<file path="src/rtl/io_seq_pkg.sv">
// io_seq_pkg
//   Shared definitions for the IO pad-ring enable sequencer.
//   - seq_state_e : sequencer states
//   - MAX_GROUPS  : largest supported number of pad groups
//   - cnt_w_ok()  : true when a counter of cnt_w bits can hold the largest
//                   debounce/stagger terminal count without wrapping
package io_seq_pkg;

   typedef enum logic [2:0] {
      OFF       = 3'd0,
      DEBOUNCE  = 3'd1,
      RAMP_UP   = 3'd2,
      ON        = 3'd3,
      RAMP_DOWN = 3'd4,
      FAULT     = 3'd5
   } seq_state_e;

   localparam int MAX_GROUPS = 16;

   function automatic bit cnt_w_ok(input int cnt_w, input int debounce_cyc,
                                   input int stagger_cyc);
      longint lim;
      lim = (debounce_cyc > stagger_cyc) ? longint'(debounce_cyc) : longint'(stagger_cyc);
      if (cnt_w < 1)
         return 1'b0;
      else if (cnt_w >= 62)
         return 1'b1;
      else
         return (longint'(1) << cnt_w) > lim;
   endfunction

endpackage

</file>
<file path="src/rtl/io_sync2.sv">
// io_sync2
//   Two-flop synchronizer for a single asynchronous level.
//   Ports:
//     clk   - destination clock
//     rst_n - asynchronous active-low reset, both flops clear to 0
//     d     - asynchronous input
//     q     - synchronized output (two destination-clock edges of latency)
module io_sync2 (
   input  logic clk,
   input  logic rst_n,
   input  logic d,
   output logic q
);

   logic meta;

   always_ff @(posedge clk or negedge rst_n) begin
      if (!rst_n) begin
         meta <= 1'b0;
         q    <= 1'b0;
      end else begin
         meta <= d;
         q    <= meta;
      end
   end

endmodule

</file>
<file path="src/rtl/io_pad_enable_seq.sv">
// io_pad_enable_seq
//   Always-on power-up/power-down sequencer for the IO pad ring. Once the
//   synchronized supply-good has been stable for DEBOUNCE_CYC cycles, pad
//   groups leave retention one at a time, STAGGER_CYC cycles apart, to limit
//   simultaneous switching on the shared VDDIO/VSSIO rails. Sleep disables
//   them in reverse order. Supply loss forces every group safe at once.
//   Ports:
//     clk          - always-on clock
//     rst_n        - asynchronous active-low reset
//     vddio_ok_i   - asynchronous supply-good, synchronized internally
//     seq_start_i  - level request to power the ring up
//     sleep_req_i  - level request to power the ring down
//     err_clr_i    - single-cycle fault clear
//     grp_en_o     - per-group enable, always a prefix of ones from bit 0
//     retention_o  - ring-wide retention hold (1 = held)
//     seq_busy_o   - high in DEBOUNCE, RAMP_UP, RAMP_DOWN
//     seq_done_o   - high in ON
//     err_o        - sticky supply-loss flag
//   All outputs are registered.
module io_pad_enable_seq
   import io_seq_pkg::*;
#(
   parameter int N_GROUPS     = 4,
   parameter int DEBOUNCE_CYC = 64,
   parameter int STAGGER_CYC  = 16,
   parameter int CNT_W        = 8
) (
   input  logic                clk,
   input  logic                rst_n,
   input  logic                vddio_ok_i,
   input  logic                seq_start_i,
   input  logic                sleep_req_i,
   input  logic                err_clr_i,
   output logic [N_GROUPS-1:0] grp_en_o,
   output logic                retention_o,
   output logic                seq_busy_o,
   output logic                seq_done_o,
   output logic                err_o
);

   if (N_GROUPS < 1 || N_GROUPS > MAX_GROUPS) begin : g_chk_groups
      $error("io_pad_enable_seq: N_GROUPS must be in 1..16");
   end
   if (DEBOUNCE_CYC < 1) begin : g_chk_debounce
      $error("io_pad_enable_seq: DEBOUNCE_CYC must be >= 1");
   end
   if (STAGGER_CYC < 1) begin : g_chk_stagger
      $error("io_pad_enable_seq: STAGGER_CYC must be >= 1");
   end
   if (!cnt_w_ok(CNT_W, DEBOUNCE_CYC, STAGGER_CYC)) begin : g_chk_cnt_w
      $error("io_pad_enable_seq: CNT_W too narrow for DEBOUNCE_CYC/STAGGER_CYC");
   end

   localparam logic [CNT_W-1:0]    DEB_LAST = CNT_W'(DEBOUNCE_CYC - 1);
   localparam logic [CNT_W-1:0]    STG_LAST = CNT_W'(STAGGER_CYC - 1);
   localparam logic [CNT_W-1:0]    CNT_MAX  = '1;
   localparam logic [3:0]          G_LAST   = 4'(N_GROUPS - 1);
   localparam logic [N_GROUPS-1:0] GRP_ONE  = N_GROUPS'(1);

   // Sequencer state; kept as a named register so it can be probed directly.
   seq_state_e          state_q, state_d;
   logic [CNT_W-1:0]    cnt_q, cnt_d;
   logic [3:0]          g_q, g_d;
   logic [N_GROUPS-1:0] grp_en_d;
   logic                ret_d, err_d, busy_d, done_d;
   logic                ok_s;
   logic                stg_done;
   logic                supply_lost;
   logic [CNT_W-1:0]    cnt_inc;

   io_sync2 u_sync_vddio (
      .clk   (clk),
      .rst_n (rst_n),
      .d     (vddio_ok_i),
      .q     (ok_s)
   );

   assign stg_done = (cnt_q == STG_LAST);
   assign cnt_inc  = (cnt_q == CNT_MAX) ? cnt_q : cnt_q + 1'b1;

   // Supply loss only matters once groups may be enabled; in DEBOUNCE a low
   // ok_s merely restarts the debounce window.
   assign supply_lost = !ok_s &&
                        (state_q == RAMP_UP || state_q == ON || state_q == RAMP_DOWN);

   always_comb begin
      state_d  = state_q;
      cnt_d    = cnt_inc;
      g_d      = g_q;
      grp_en_d = grp_en_o;
      ret_d    = retention_o;
      err_d    = err_o;

      case (state_q)
         OFF: begin
            cnt_d = '0;
            if (seq_start_i && ok_s && !sleep_req_i)
               state_d = DEBOUNCE;
         end
         DEBOUNCE: begin
            if (sleep_req_i) begin
               state_d = OFF;
               cnt_d   = '0;
            end else if (!ok_s) begin
               cnt_d = '0;
            end else if (cnt_q == DEB_LAST) begin
               state_d  = RAMP_UP;
               cnt_d    = '0;
               g_d      = 4'd0;
               ret_d    = 1'b0;
               grp_en_d = GRP_ONE;
            end
         end
         RAMP_UP: begin
            // Shifting a one in from bit 0 keeps the enabled set a prefix.
            if (stg_done) begin
               cnt_d = '0;
               if (g_q < G_LAST) begin
                  g_d      = g_q + 4'd1;
                  grp_en_d = (grp_en_o << 1) | GRP_ONE;
               end else begin
                  state_d = ON;
               end
            end
         end
         ON: begin
            cnt_d = '0;
            if (sleep_req_i) begin
               state_d  = RAMP_DOWN;
               g_d      = G_LAST;
               grp_en_d = grp_en_o >> 1;
            end
         end
         RAMP_DOWN: begin
            // g is the index of the group most recently cleared.
            if (stg_done) begin
               cnt_d = '0;
               if (g_q != 4'd0) begin
                  g_d      = g_q - 4'd1;
                  grp_en_d = grp_en_o >> 1;
               end else begin
                  state_d = OFF;
                  ret_d   = 1'b1;
               end
            end
         end
         FAULT: begin
            cnt_d    = '0;
            grp_en_d = '0;
            ret_d    = 1'b1;
            if (err_clr_i && ok_s) begin
               state_d = OFF;
               err_d   = 1'b0;
            end
         end
         default: begin
            state_d  = OFF;
            cnt_d    = '0;
            g_d      = 4'd0;
            grp_en_d = '0;
            ret_d    = 1'b1;
         end
      endcase

      // Supply loss overrides every request in the same cycle.
      if (supply_lost) begin
         state_d  = FAULT;
         cnt_d    = '0;
         g_d      = 4'd0;
         grp_en_d = '0;
         ret_d    = 1'b1;
         err_d    = 1'b1;
      end

      busy_d = (state_d == DEBOUNCE) || (state_d == RAMP_UP) || (state_d == RAMP_DOWN);
      done_d = (state_d == ON);
   end

   always_ff @(posedge clk or negedge rst_n) begin
      if (!rst_n) begin
         state_q     <= OFF;
         cnt_q       <= '0;
         g_q         <= 4'd0;
         grp_en_o    <= '0;
         retention_o <= 1'b1;
         seq_busy_o  <= 1'b0;
         seq_done_o  <= 1'b0;
         err_o       <= 1'b0;
      end else begin
         state_q     <= state_d;
         cnt_q       <= cnt_d;
         g_q         <= g_d;
         grp_en_o    <= grp_en_d;
         retention_o <= ret_d;
         seq_busy_o  <= busy_d;
         seq_done_o  <= done_d;
         err_o       <= err_d;
      end
   end

endmodule
</file>
<file path="config.mk">
export PLATFORM = asap7
export DESIGN_NAME = io_pad_enable_seq
export DESIGN_NICKNAME = d
export VERILOG_FILES = /design/src/rtl/io_seq_pkg.sv /design/src/rtl/io_sync2.sv /design/src/rtl/io_pad_enable_seq.sv
export SDC_FILE = /design/constraint.sdc
export NUM_CORES = 1
export LEC_CHECK = 0
export ABC_CLOCK_PERIOD_IN_PS = 210
export BUFFER_PORTS_ARGS = -buffer_cell BUFx2_ASAP7_75t_R
export CORE_ASPECT_RATIO = 1.25
export CORE_MARGIN = 0.75
export CORE_UTILIZATION = 50
export CORNER = BC
export CTS_CLUSTER_DIAMETER = 5
export CTS_CLUSTER_SIZE = 12
export DETAILED_ROUTE_END_ITERATION = 8
export MAX_ROUTING_LAYER = M5
export PLACE_DENSITY = 0.71
export SLEW_MARGIN = 20
export SYNTH_ARGS = -nofsm -noshare
export SYNTH_HDL_FRONTEND = slang
export SYNTH_SLANG_ARGS = --single-unit
</file>
<file path="constraint.sdc">
# times in ps, capacitances in fF
create_clock -name clk -period 210 [get_ports clk]
set_clock_uncertainty 15 [all_clocks]
set_input_delay 0 -clock clk [delete_from_list [all_inputs] [get_ports clk]]
set_output_delay 0 -clock clk [all_outputs]
set_load 1 [all_outputs]
</file>
==> results.md, run 1 <==
- Seq cells post-synth: 25
- Category of the most critical setup path: register to register
- Antenna Diode Count: 0
- Synthesis Warnings: 1
- Core outline area: ~47 um^2
- Cell row count: 28
- Fill cell count: 243
- Layout net count: between 200 and 300
- Area share of the largest cell type after synthesis: 38.4%
- Transition time of the tightest slew-check pin: 81.1 ps
- Width of the die: 7.79 um
- Final non-filler cell area: 34.3 um^2
- Gate Count Post-Synth: 180
- Post-Place Cells: 297
- Kind of cell with the highest combined delay on the critical path: simple AND/OR/NAND/NOR gates
- Ranking of synthesized cells by instance count: DFFASRHQNx1_ASAP7_75t_R, INVx1_ASAP7_75t_R, NAND2x1_ASAP7_75t_R
- Number of buffer and inverter instances along the worst setup path: 0
- Count of placed standard cells in the final layout, fillers left out: 335
- Required time worst endpoint: around 220 ps
- Fraction of final layout cells sized beyond drive strength 1: 43.4%
- Share of the yosys chip area belonging to registers: 38.4%
- Final Hold Vio Count: 0
- Vias in the first global route: 2019
- Biggest fanout along the worst timing path: 6
- Number of vias after detailed routing: slightly above 2000
- Class of the tightest hold or removal check: input pin to async pin
- Max Cap Viol: 0
- Number of buffer cells added on primary ports: 13
- CTS tree: done
- # setup viols final: 9
- Global-route wire length before repair: 876 um
- Final period demand of the worst path: 216 ps
- Die H: slightly above 9 um
- Top-level I/O count: 14
- Unrepaired setup endpoints after global routing: yes
- Max Clock Freq: 4630 MHz
- Critical Path Slowest Stage Cell: DFFASRHQNx1_ASAP7_75t_R
- Post-Synthesis Cell Area: 24.7 um^2
- Worst hold slack across all endpoints: 0.740 ps
- Final core utilization: 72.5%
- Full die area: 72.9 um^2
- Maximum number of pins on one net before global-route repair: 26
- Post-synthesis cell type with the largest combined area: DFFASRHQNx1_ASAP7_75t_R
- GP Congestion: 0.553
- Final HPWL DP: 389 um
- CP arrival: 226 ps
- Number of nets with antenna violations after routing: 0
- Worst voltage drop across the vdd grid: 6.06 mV
- Setup Slack @ Placement: -10.6 ps
- Power after layout: 1.01 mW
- Routed length per instance: 1.57 um
- GRT Residual Overflow: 0
- Drt total wl: 525 um
- Number of buffers added by the clock tree synthesis step: 3
- Critical path cell sequence: OR4x2 -> OR5x1 -> AOI22x1 -> AND4x1 -> AO21x1
- Relative slew slack: about three quarters
- Syn-to-layout area delta: 39.0%
- Biggest area contributors in the synthesized netlist: DFFASRHQNx1_ASAP7_75t_R, NAND2x1_ASAP7_75t_R, AO21x1_ASAP7_75t_R, AND2x2_ASAP7_75t_R, OR3x1_ASAP7_75t_R
- Clock tree buffer depth: 2
- Pwr Density: 29500 nW/um^2
- Clock-pin slew reported for the worst setup and hold paths after clock tree synthesis: 31 ps
- Number of levels the H-tree was split into: 1
- Worst Slack Setup Final: -5.81 ps
- Iteration count of the initial detailed-routing pass: 3
- Primary FF master, synth: DFFASRHQNx1_ASAP7_75t_R
- DRC: 0
- Number of different library cells in the post-synthesis netlist: 36
- Clock root buffer: BUFx2_ASAP7_75t_R
- Critical Path Sink Type: register
- Share of flip-flops with an asynchronous set or reset after synthesis: 100%
- Run status: finished, violations left
- Setup Total Neg Slack: -35.5 ps
- Most common cell in the synthesized netlist: DFFASRHQNx1_ASAP7_75t_R
- Violations in the final reports: setup timing
- Slowest cell delay on critical path: 47 ps
- Drt first-iter violations: 27
- Average size of a mapped cell: 0.137 um^2
- Standby leakage power: 20.2 nW
- Total track usage: 12.3%
- Fin crit share: 103%
- Kind of start point of the critical path: register
- Latest clock arrival within the worst-skew pair: 36 ps
- Number of max-slew violations in the final report: 0
- Initial core utilization: about 52%
- Clk sinks: 25
- Total cell area at the placement stage: 30.6 um^2
- Number of vias per cell: 6.17
==> metal layers <==
layer,wire (um),GRT usage [%],vias up
M1,-,-,813
M2,169,18.5,1128
M3,311,22.6,111
M4,32,1.24,16
M5,12,2.51,0
M6,0,-,0
M7,0,-,-
==> worst paths after layout <==
kind	startpoint	to	slack [ps]	depth (start not counted)
setup / recovery	cnt_q[3]	grp_en_o[3]	-6	5
hold / removal	rst_n	grp_en_o[3]	0.7	5
setup reg to reg	cnt_q[3]	grp_en_o[3]	-6	5
hold reg to reg	u_sync_vddio.meta	u_sync_vddio.q	17	1
max in group asynchronous	rst_n	retention_o	140	5
min in group clk	err_clr_i	err_o	2	6
==> layout make-up <==
class / count / area, um^2 / area share [%]
flip-flops and latches: 25 / 9.48 / 27.6
multi-input cells: 127 / 13.9 / 40.5
repair buffers: 79 / 7.04 / 20.5
well taps: 56 / 1.63 / 4.76
inverters: 19 / 0.875 / 2.55
tie cells: 25 / 1.09 / 3.19
clock buffers: 4 / 0.292 / 0.850
==> sequential cells by signal, indices dropped and copies added, names as in the netlist <==
name,count
seq_done_o,1
u_sync_vddio.q,1
retention_o,1
grp_en_o,4
g_q,4
seq_busy_o,1
err_o,1
cnt_q,8
state_q,3
u_sync_vddio.meta,1
==> cell usage in the layout, fill, tap and decap left out, drive strengths merged, types with 5 or more instances in the layout <==
cell type,instances
AO21,13
BUF,83
AO32,5
OR3,10
NAND2,19
INV,19
AND2,10
AND3,8
NOR2,7
TIEHI,25
DFFASRHQN,25
OR2,5
OA211,5
AND4,6
AOI21,6
==> power breakdown <==
| group | internal [mW] | switching [mW] | leakage [nW] |
|---|---|---|---|
| clock | 0.0256 | 0.0536 | 0.174 |
| combinational | 0.378 | 0.341 | 17.3 |
| sequential | 0.186 | 0.0298 | 2.69 |
| total | 0.590 | 0.424 | 20.2 |
==> worst min-delay path: stages <==
cell	delay (ps)
BUFx2_ASAP7_75t_R	10
BUFx2_ASAP7_75t_R	11
BUFx2_ASAP7_75t_R	12
BUFx2_ASAP7_75t_R	11
BUFx2_ASAP7_75t_R	38
==> kinds of logic (layout without fill, tap and decap cells) <==
kind of cell / Yosys count / after routing / synth area share, %
other: 1 / 25 / 0.177
and+or+nand+nor: 78 / 78 / 30.6
xor gates and xnor gates: 3 / 3 / 1.95
buffers and inverters: 27 / 102 / 6.38
adders and majority gates: 1 / 1 / 0.826
DFF: 25 / 25 / 38.4
AOI/OAI and AO/OA: 45 / 45 / 21.7
==> what timing repair did <==
item	CTS	global route
cloned	0	1
resized for setup	7	11
setup buffers	8	10
pin swaps	8	12
endpoints found under the hold margin	32	0
hold buffers	15	0
endpoints found under the setup margin	14	15
No activity file was read; power rests on OpenSTA's default activity.
==> run 2, diff against run 1 <==
--- a/config.mk
+++ b/config.mk
@@ -5,6 +5,7 @@
 export SDC_FILE = /design/constraint.sdc
 export NUM_CORES = 1
 export LEC_CHECK = 0
+export ABC_AREA = 1
 export ABC_CLOCK_PERIOD_IN_PS = 210
 export BUFFER_PORTS_ARGS = -buffer_cell BUFx2_ASAP7_75t_R
 export CORE_ASPECT_RATIO = 1.25
@@ -15,7 +16,7 @@
 export CTS_CLUSTER_SIZE = 12
 export DETAILED_ROUTE_END_ITERATION = 8
 export MAX_ROUTING_LAYER = M5
-export PLACE_DENSITY = 0.71
+export PLACE_DENSITY = 0.72
 export SLEW_MARGIN = 20
 export SYNTH_ARGS = -nofsm -noshare
 export SYNTH_HDL_FRONTEND = slang
==> results.md, run 2 <==
- Run status: finished, violations left
- Violations in the final reports: setup timing
- Clock tree buffer depth: 2 (unchanged)
- Layout net count: 312 (+8.7%)
- Fin crit share: 102% (-1.0 points)
- Top Registers: cnt_q (8), g_q (4), grp_en_o (4)
- Kind of cell with the highest combined delay on the critical path: simple AND/OR/NAND/NOR gates
- Iteration count of the initial detailed-routing pass: 3 (unchanged)
- Full die area: 79.6 um^2 (+9.3%)
- Number of different library cells in the post-synthesis netlist: 31 (-14%)
- CP arrival: 222 ps (-3 ps)
- Relative slew slack: 74.9% (+0.21 points)
- Final HPWL DP: 371 um (-4.5%)
- Kind of start point of the critical path: register
- Clock-pin slew reported for the worst setup and hold paths after clock tree synthesis: 30 ps (about the same)
- Ranking of synthesized cells by instance count: INVx1_ASAP7_75t_R, OAI21x1_ASAP7_75t_R, DFFASRHQNx1_ASAP7_75t_R, NAND2x1_ASAP7_75t_R, NOR2x1_ASAP7_75t_R
- Max Clock Freq: 4680 MHz (+1.0%)
- Number of buffer and inverter instances along the worst setup path: 2 (+2)
- Average size of a mapped cell: 0.128 um^2 (-6.4%)
- Number of max-slew violations in the final report: 0 (unchanged)
- CTS tree: done
- # setup viols final: 9 (unchanged)
- Fill cell count: 310 (+28%)
- Area share of the largest cell type after synthesis: 34.5% (-3.9 points)
- Number of buffers added by the clock tree synthesis step: 3 (unchanged)
- Critical Path Slowest Stage Cell: DFFASRHQNx1_ASAP7_75t_R
- Primary FF master, synth: DFFASRHQNx1_ASAP7_75t_R
- Final Hold Vio Count: 0 (unchanged)
- Drt total wl: 458 um (-13%)
- GP Congestion: 0.593 (+7.2%)
- Number of nets with antenna violations after routing: 0 (unchanged)
- Slowest cell delay on critical path: 55 ps (+8 ps)
- Commonest cells after routing, fill and taps aside: BUFx3_ASAP7_75t_R, OAI21x1_ASAP7_75t_R, BUFx2_ASAP7_75t_R
- Post-Synthesis Cell Area: 27.5 um^2 (+11%)
- Synthesis Warnings: 1 (unchanged)
- Syn-to-layout area delta: 30.8%
- Seq cells post-synth: 25 (unchanged)
- Number of levels the H-tree was split into: 1 (unchanged)
- Post-synthesis cell type with the largest combined area: DFFASRHQNx1_ASAP7_75t_R
- Antenna Diode Count: 0 (unchanged)
- Transition time of the tightest slew-check pin: 80.4 ps (-0.682 ps)
- Number of buffer cells added on primary ports: 13 (unchanged)
- Die H: 9.79 um (+4.6%)
- Top-level I/O count: 14 (unchanged)
- Number of vias after detailed routing: 1959 (-5.3%)
- Biggest area contributors in the synthesized netlist: DFFASRHQNx1_ASAP7_75t_R, OAI21x1_ASAP7_75t_R, NAND2x1_ASAP7_75t_R, NOR2x1_ASAP7_75t_R, INVx1_ASAP7_75t_R
- Latest clock arrival within the worst-skew pair: 37 ps (about the same)
- Worst voltage drop across the vdd grid: 6.12 mV (+1.1%)
- Count of placed standard cells in the final layout, fillers left out: 364 (+8.7%)
- Post-Place Cells: 341 (+15%)
- Global-route wire length before repair: 821 um (-6.3%)
- Area of the multi-input gates: 15.8 um^2 (+14%)
- Share of the yosys chip area belonging to registers: 34.5% (-3.9 points)
- Number of vias per cell: 5.38 (-13%)
- Vias in the first global route: 2026 (+0.35%)
- Standby leakage power: 20.9 nW (+3.4%)
- GRT Residual Overflow: 0 (unchanged)
- Clock root buffer: BUFx2_ASAP7_75t_R
- Unrepaired setup endpoints after global routing: yes
- Share of flip-flops with an asynchronous set or reset after synthesis: 100% (unchanged)
- Power after layout: 1.07 mW (+5.1%)
- Drt first-iter violations: 8 (-70%)
- Gate Count Post-Synth: 214 (+19%)
- Critical Path Sink Type: register
- Routed length per instance: 1.26 um (-20%)
- Final non-filler cell area: 36.0 um^2 (+4.8%)
- Setup Slack @ Placement: -1.21 ps (+9.37 ps)
- Cell row count: 30 (+7.1%)
- Largest Register: cnt_q
- Critical path cell sequence: INVx2 -> NOR2x1 -> NAND2x2 -> INVx4 -> OAI21x1 -> OA21x2 -> NAND2x2 -> OR2x6 -> OAI21x1
- Clk sinks: 25 (unchanged)
- Fraction of final layout cells sized beyond drive strength 1: 37.8% (-5.5 points)
- Seq. cell area: 9.48 um^2 (unchanged)
- Core outline area: 53.4 um^2 (+13%)
- Category of the most critical setup path: register to register
- Worst Slack Setup Final: -3.63 ps (+2.18 ps)
- Class of the tightest hold or removal check: input pin to async pin
- Total track usage: 10.2% (-2.0 points)
- Biggest fanout along the worst timing path: 4 (-2)
- Most common cell after layout, fill and taps aside: BUFx3_ASAP7_75t_R
- DRC: 0 (unchanged)
- Max Cap Viol: 0 (unchanged)
- Maximum number of pins on one net before global-route repair: 26 (unchanged)
- Final period demand of the worst path: 214 ps (-2.18 ps)
- Largest register FFs: 8 (unchanged)
- Required time worst endpoint: 219 ps (about the same)
- Initial core utilization: 51.5% (-0.63 points)
- Width of the die: 8.13 um (+4.4%)
- Total cell area at the placement stage: 34.0 um^2 (+11%)
- Pwr Density: 29600 nW/um^2 (+0.31%)
-- run 2: changes by cell type after synthesis, sizes merged, moves of 3 or more --
cell | before | now
BUF | 8 | 2
OR3 | 10 | 0
AO32 | 5 | 0
NAND2 | 19 | 34
NOR2 | 7 | 26
OAI21 | 3 | 31
AND3 | 8 | 5
OA211 | 5 | 0
AND4 | 6 | 1
INV | 19 | 42
-- run 2: what timing repair did --
item,in CTS,in global routing
pin swaps,3,4
endpoints found under the hold margin,41,0
setup endpoints to repair,10,19
setup buffers,3,2
gates cloned,0,0
gates resized for setup,2,3
hold buffers,14,0
-- run 2: kinds of logic after synthesis --
logic type / after synthesis / synth area share (%)
buf+inv: 44 / 8.43
fa+ha+maj: 1 / 0.742
xor+xnor: 3 / 1.75
compound gates: 57 / 23.1
simple gates: 83 / 31.4
other cells: 1 / 0.159
flops: 25 / 34.5
-- run 2: layer usage --
layer,wire (um),vias to the layer above,global-route usage (%)
M1,-,823,-
M2,167,1079,15.9
M3,265,44,18.3
M4,16,13,1.14
M5,9,0,2.20
M6,0,0,-
M7,0,-,-
-- run 2: report_power, final --
| group | switching (mW) | internal (mW) |
|---|---|---|
| registers | 0.0310 | 0.186 |
| clock network | 0.0533 | 0.0256 |
| logic | 0.438 | 0.332 |
| total | 0.522 | 0.544 |
-- run 2: worst paths after layout --
path	startpoint	endpoint	slack [ps]	cells past startpoint
setup / recovery	state_q[1]	g_q[2]	-4	9
hold / removal	rst_n	cnt_q[2]	0.6	5
setup reg to reg	state_q[1]	g_q[2]	-4	9
hold reg to reg	u_sync_vddio.meta	u_sync_vddio.q	17	1
max in group asynchronous	rst_n	retention_o	140	5
min in group clk	sleep_req_i	seq_busy_o	3	7
-- run 2: tightest hold or removal path, delay by kind of cell --
family | cells | cell delay, ps
buf+inv | 5 | 82
-- run 2: layout make-up --
cell class	count	area share (%)
clock buffers	4	0.811
tie cells	25	3.04
repair buffers	64	15.0
well taps	60	4.86
flip-flops and latches	25	26.3
inverters	42	5.88
multi-input cells	144	44.0
-- run 2: through the flow --
stage	hold slack, ps	setup TNS, ps	util [%]
2_1_floorplan	-40.8	-94.2	-
3_3_place_gp	-13.9	0	63.8
3_5_place_dp	-13.8	-4.24	63.8
4_1_cts	1.68	-25.3	66.9
5_1_grt	2.83	-124	67.4
6_report	0.553	-20.7	67.4
==> run 3, diff against run 2 <==
--- a/config.mk
+++ b/config.mk
@@ -20,4 +20,6 @@
 export SLEW_MARGIN = 20
 export SYNTH_ARGS = -nofsm -noshare
 export SYNTH_HDL_FRONTEND = slang
+export SYNTH_HIERARCHICAL = 1
+export SYNTH_MINIMUM_KEEP_SIZE = 0
 export SYNTH_SLANG_ARGS = --single-unit
==> results.md, run 3 <==
- Standby leakage power: 23.9 nW (+14%)
- Clock root buffer: BUFx2_ASAP7_75t_R
- Number of nets with antenna violations after routing: 0 (unchanged)
- Final non-filler cell area: 39.8 um^2 (+11%)
- Unrepaired setup endpoints after global routing: yes
- Relative slew slack: 73.8% (-1.0 points)
- Maximum number of pins on one net before global-route repair: 26 (unchanged)
- Share of flip-flops with an asynchronous set or reset after synthesis: 100% (unchanged)
- Layout net count: 350 (+12%)
- Worst voltage drop across the vdd grid: 6.82 mV (+11%)
- Drt total wl: 536 um (+17%)
- Synthesis Warnings: 33 (+32)
- Drt first-iter violations: 34 (+26)
- Final period demand of the worst path: 219 ps (+5.20 ps)
- Top-level I/O count: 14 (unchanged)
- M3 layer wire length in the routed design: 313 um (+18%)
- Initial core utilization: 51.6% (+0.084 points)
- Primary FF master, synth: DFFASRHQNx1_ASAP7_75t_R
- Worst Slack Setup Final: -8.83 ps (-5.20 ps)
- Post-synthesis cell type with the largest combined area: DFFASRHQNx1_ASAP7_75t_R
- Category of the most critical setup path: register to register
- Biggest fanout along the worst timing path: 4 (unchanged)
- Total track usage: 11.2% (+0.99 points)
- Antenna Diode Count: 0 (unchanged)
- Die H: 10.1 um (+3.2%)
- Number of max-slew violations in the final report: 0 (unchanged)
- Number of vias after detailed routing: 2205 (+13%)
- Iteration count of the initial detailed-routing pass: 3 (unchanged)
- Setup Total Neg Slack: -59.1 ps (-38.4 ps)
- Max Cap Viol: 0 (unchanged)
- Width of the die: 8.38 um (+3.1%)
- Number of buffer cells added on primary ports: 13 (unchanged)
- CP arrival: 230 ps (+8 ps)
- Final Hold Vio Count: 0 (unchanged)
- Clock tree buffer depth: 2 (unchanged)
- Kind of start point of the critical path: register
- Final HPWL DP: 438 um (+18%)
- Ranking of synthesized cells by instance count: NAND2x1_ASAP7_75t_R, INVx1_ASAP7_75t_R, NOR2x1_ASAP7_75t_R
- Gate Count Post-Synth: 236 (+10%)
- Clk sinks: 25 (unchanged)
- Seq cells post-synth: 25 (unchanged)
- Transition time of the tightest slew-check pin: 83.7 ps (+3.32 ps)
- Commonest cells after routing, fill and taps aside: BUFx3_ASAP7_75t_R, NAND2x1_ASAP7_75t_R, INVx1_ASAP7_75t_R
- Worst hold slack across all endpoints: 1.10 ps (+0.545 ps)
- DRC: 0 (unchanged)
- Vias in the first global route: 2181 (+7.7%)
- Run status: finished, violations left
- Most common cell after layout, fill and taps aside: BUFx3_ASAP7_75t_R
- CTS tree: done
- Largest Register: cnt_q
- Share of the yosys chip area belonging to registers: 32.0% (-2.5 points)
- Latest clock arrival within the worst-skew pair: 39 ps (+2 ps)
- Biggest area contributors in the synthesized netlist: DFFASRHQNx1_ASAP7_75t_R, NAND2x1_ASAP7_75t_R, NOR2x1_ASAP7_75t_R, OAI21x1_ASAP7_75t_R, NAND3x1_ASAP7_75t_R
- Routed length per instance: 1.33 um (+5.4%)
- Pwr Density: 31000 nW/um^2 (+4.7%)
- Required time worst endpoint: 221 ps (+2 ps)
- Global-route wire length before repair: 920 um (+12%)
- Largest register FFs: 8 (unchanged)
- Area share of the largest cell type after synthesis: 32.0% (-2.5 points)
- Class of the tightest hold or removal check: input pin to register
- Number of different library cells in the post-synthesis netlist: 30 (-3.2%)
- Syn-to-layout area delta: 34.2%
- Full die area: 84.7 um^2 (+6.4%)
- Number of vias per cell: 5.46 (+1.4%)
- Core outline area: 57.4 um^2 (+7.6%)
- Fin crit share: 104% (+2.5 points)
- GP Congestion: 0.605 (+2.0%)
- Fraction of final layout cells sized beyond drive strength 1: 39.8% (+1.9 points)
- Violations in the final reports: setup timing
- # setup viols final: 13 (+4)
- Clock-pin slew reported for the worst setup and hold paths after clock tree synthesis: 31 ps (about the same)
- Max Clock Freq: 4570 MHz (-2.4%)
- Number of buffers added by the clock tree synthesis step: 3 (unchanged)
- M2 WL: 186 um (+11%)
- Most common cell in the synthesized netlist: NAND2x1_ASAP7_75t_R
- Average size of a mapped cell: 0.126 um^2 (-2.3%)
- Post-Synthesis Cell Area: 29.6 um^2 (+7.7%)
- Top Registers: cnt_q (8), g_q (4), grp_en_o (4)
- Number of levels the H-tree was split into: 1 (unchanged)
- M4 Routed Length: 23 um (+44%)
- Total cell area at the placement stage: 36.9 um^2 (+8.4%)
- Cell row count: 31 (+3.3%)
- Final core utilization: 69.3% (+1.9 points)
- Critical Path Sink Type: register
- GRT Residual Overflow: 0 (unchanged)
run 3: kinds of logic (layout without fill, tap and decap cells):
kind of cell | count (synthesis) | after routing | synth area share (%)
other | 2 | 25 | 0.295
DFF | 25 | 25 | 32.0
AOI/OAI and AO/OA | 47 | 47 | 17.2
adders and majority gates | 1 | 1 | 0.689
xor gates and xnor gates | 2 | 2 | 1.08
and+or+nand+nor | 110 | 110 | 39.2
buffers and inverters | 49 | 132 | 9.50
run 3: through the flow:
stage | cells | total power [mW] | worst slack [ps]
floorplan | 259 | 0.878 | -19.1
global placement | 375 | 1.05 | -7.40
detailed placement | 375 | 1.06 | -8.48
CTS | 397 | 1.20 | -9.60
global route | 404 | 1.28 | -16.0
finish | 404 | 1.23 | -8.83
run 3: path summary, 6_finish.rpt:
kind / start / to / slack, ps / depth (start not counted)
max: state_q[1] / g_q[2] / -9 / 11
min: err_clr_i / err_o / 1 / 5
max reg2reg: state_q[1] / g_q[2] / -9 / 11
min reg2reg: u_sync_vddio/meta / u_sync_vddio/q / 21 / 1
max in group asynchronous: rst_n / retention_o / 123 / 6
min in group asynchronous: rst_n / grp_en_o[3] / 10 / 6
run 3: what timing repair did:
action	4_1_cts	5_1_grt
setup endpoints to repair	13	16
endpoints found under the hold margin	32	0
resized for setup	5	3
setup buffers	3	7
gates cloned	0	0
hold buffers	15	0
pin swaps	15	20
run 3: per-layer routing:
layer / part of all wire [%] / GRT usage, % / up-vias
M1: - / - / 917
M6: 0 / - / 0
M7: 0 / - / -
M4: 4.3 / 1.30 / 15
M2: 35 / 17.3 / 1202
M5: 2.1 / 1.90 / 0
M3: 58 / 20.7 / 71
run 3: final cells by class:
type / count / area (um^2)
fill: 323 / 17.6
multi-input combinational: 160 / 17.7
clock buffer: 4 / 0.452
sequential: 25 / 9.48
tap: 62 / 1.81
tie: 25 / 1.09
timing repair buffer: 83 / 6.97
inverter: 45 / 2.29
run 3: critical path: stages (launching register included):
cell and delay [ps]:
DFFASRHQNx1_ASAP7_75t_R 58, BUFx3_ASAP7_75t_R 22, NOR2x2_ASAP7_75t_R 12, NAND2x2_ASAP7_75t_R 9, NOR2x2_ASAP7_75t_R 9, BUFx3_ASAP7_75t_R 14, NAND2x1_ASAP7_75t_R 7, NAND2x1_ASAP7_75t_R 9
NOR2x1_ASAP7_75t_R 13, NAND2x2_ASAP7_75t_R 17, OAI21x1_ASAP7_75t_R 11, NAND2x2_ASAP7_75t_R 10
run 3: where the power goes:
group / internal (mW) / switching (mW)
Clock: 0.0521 / 0.0585
Combinational: 0.389 / 0.526
Sequential: 0.184 / 0.0249
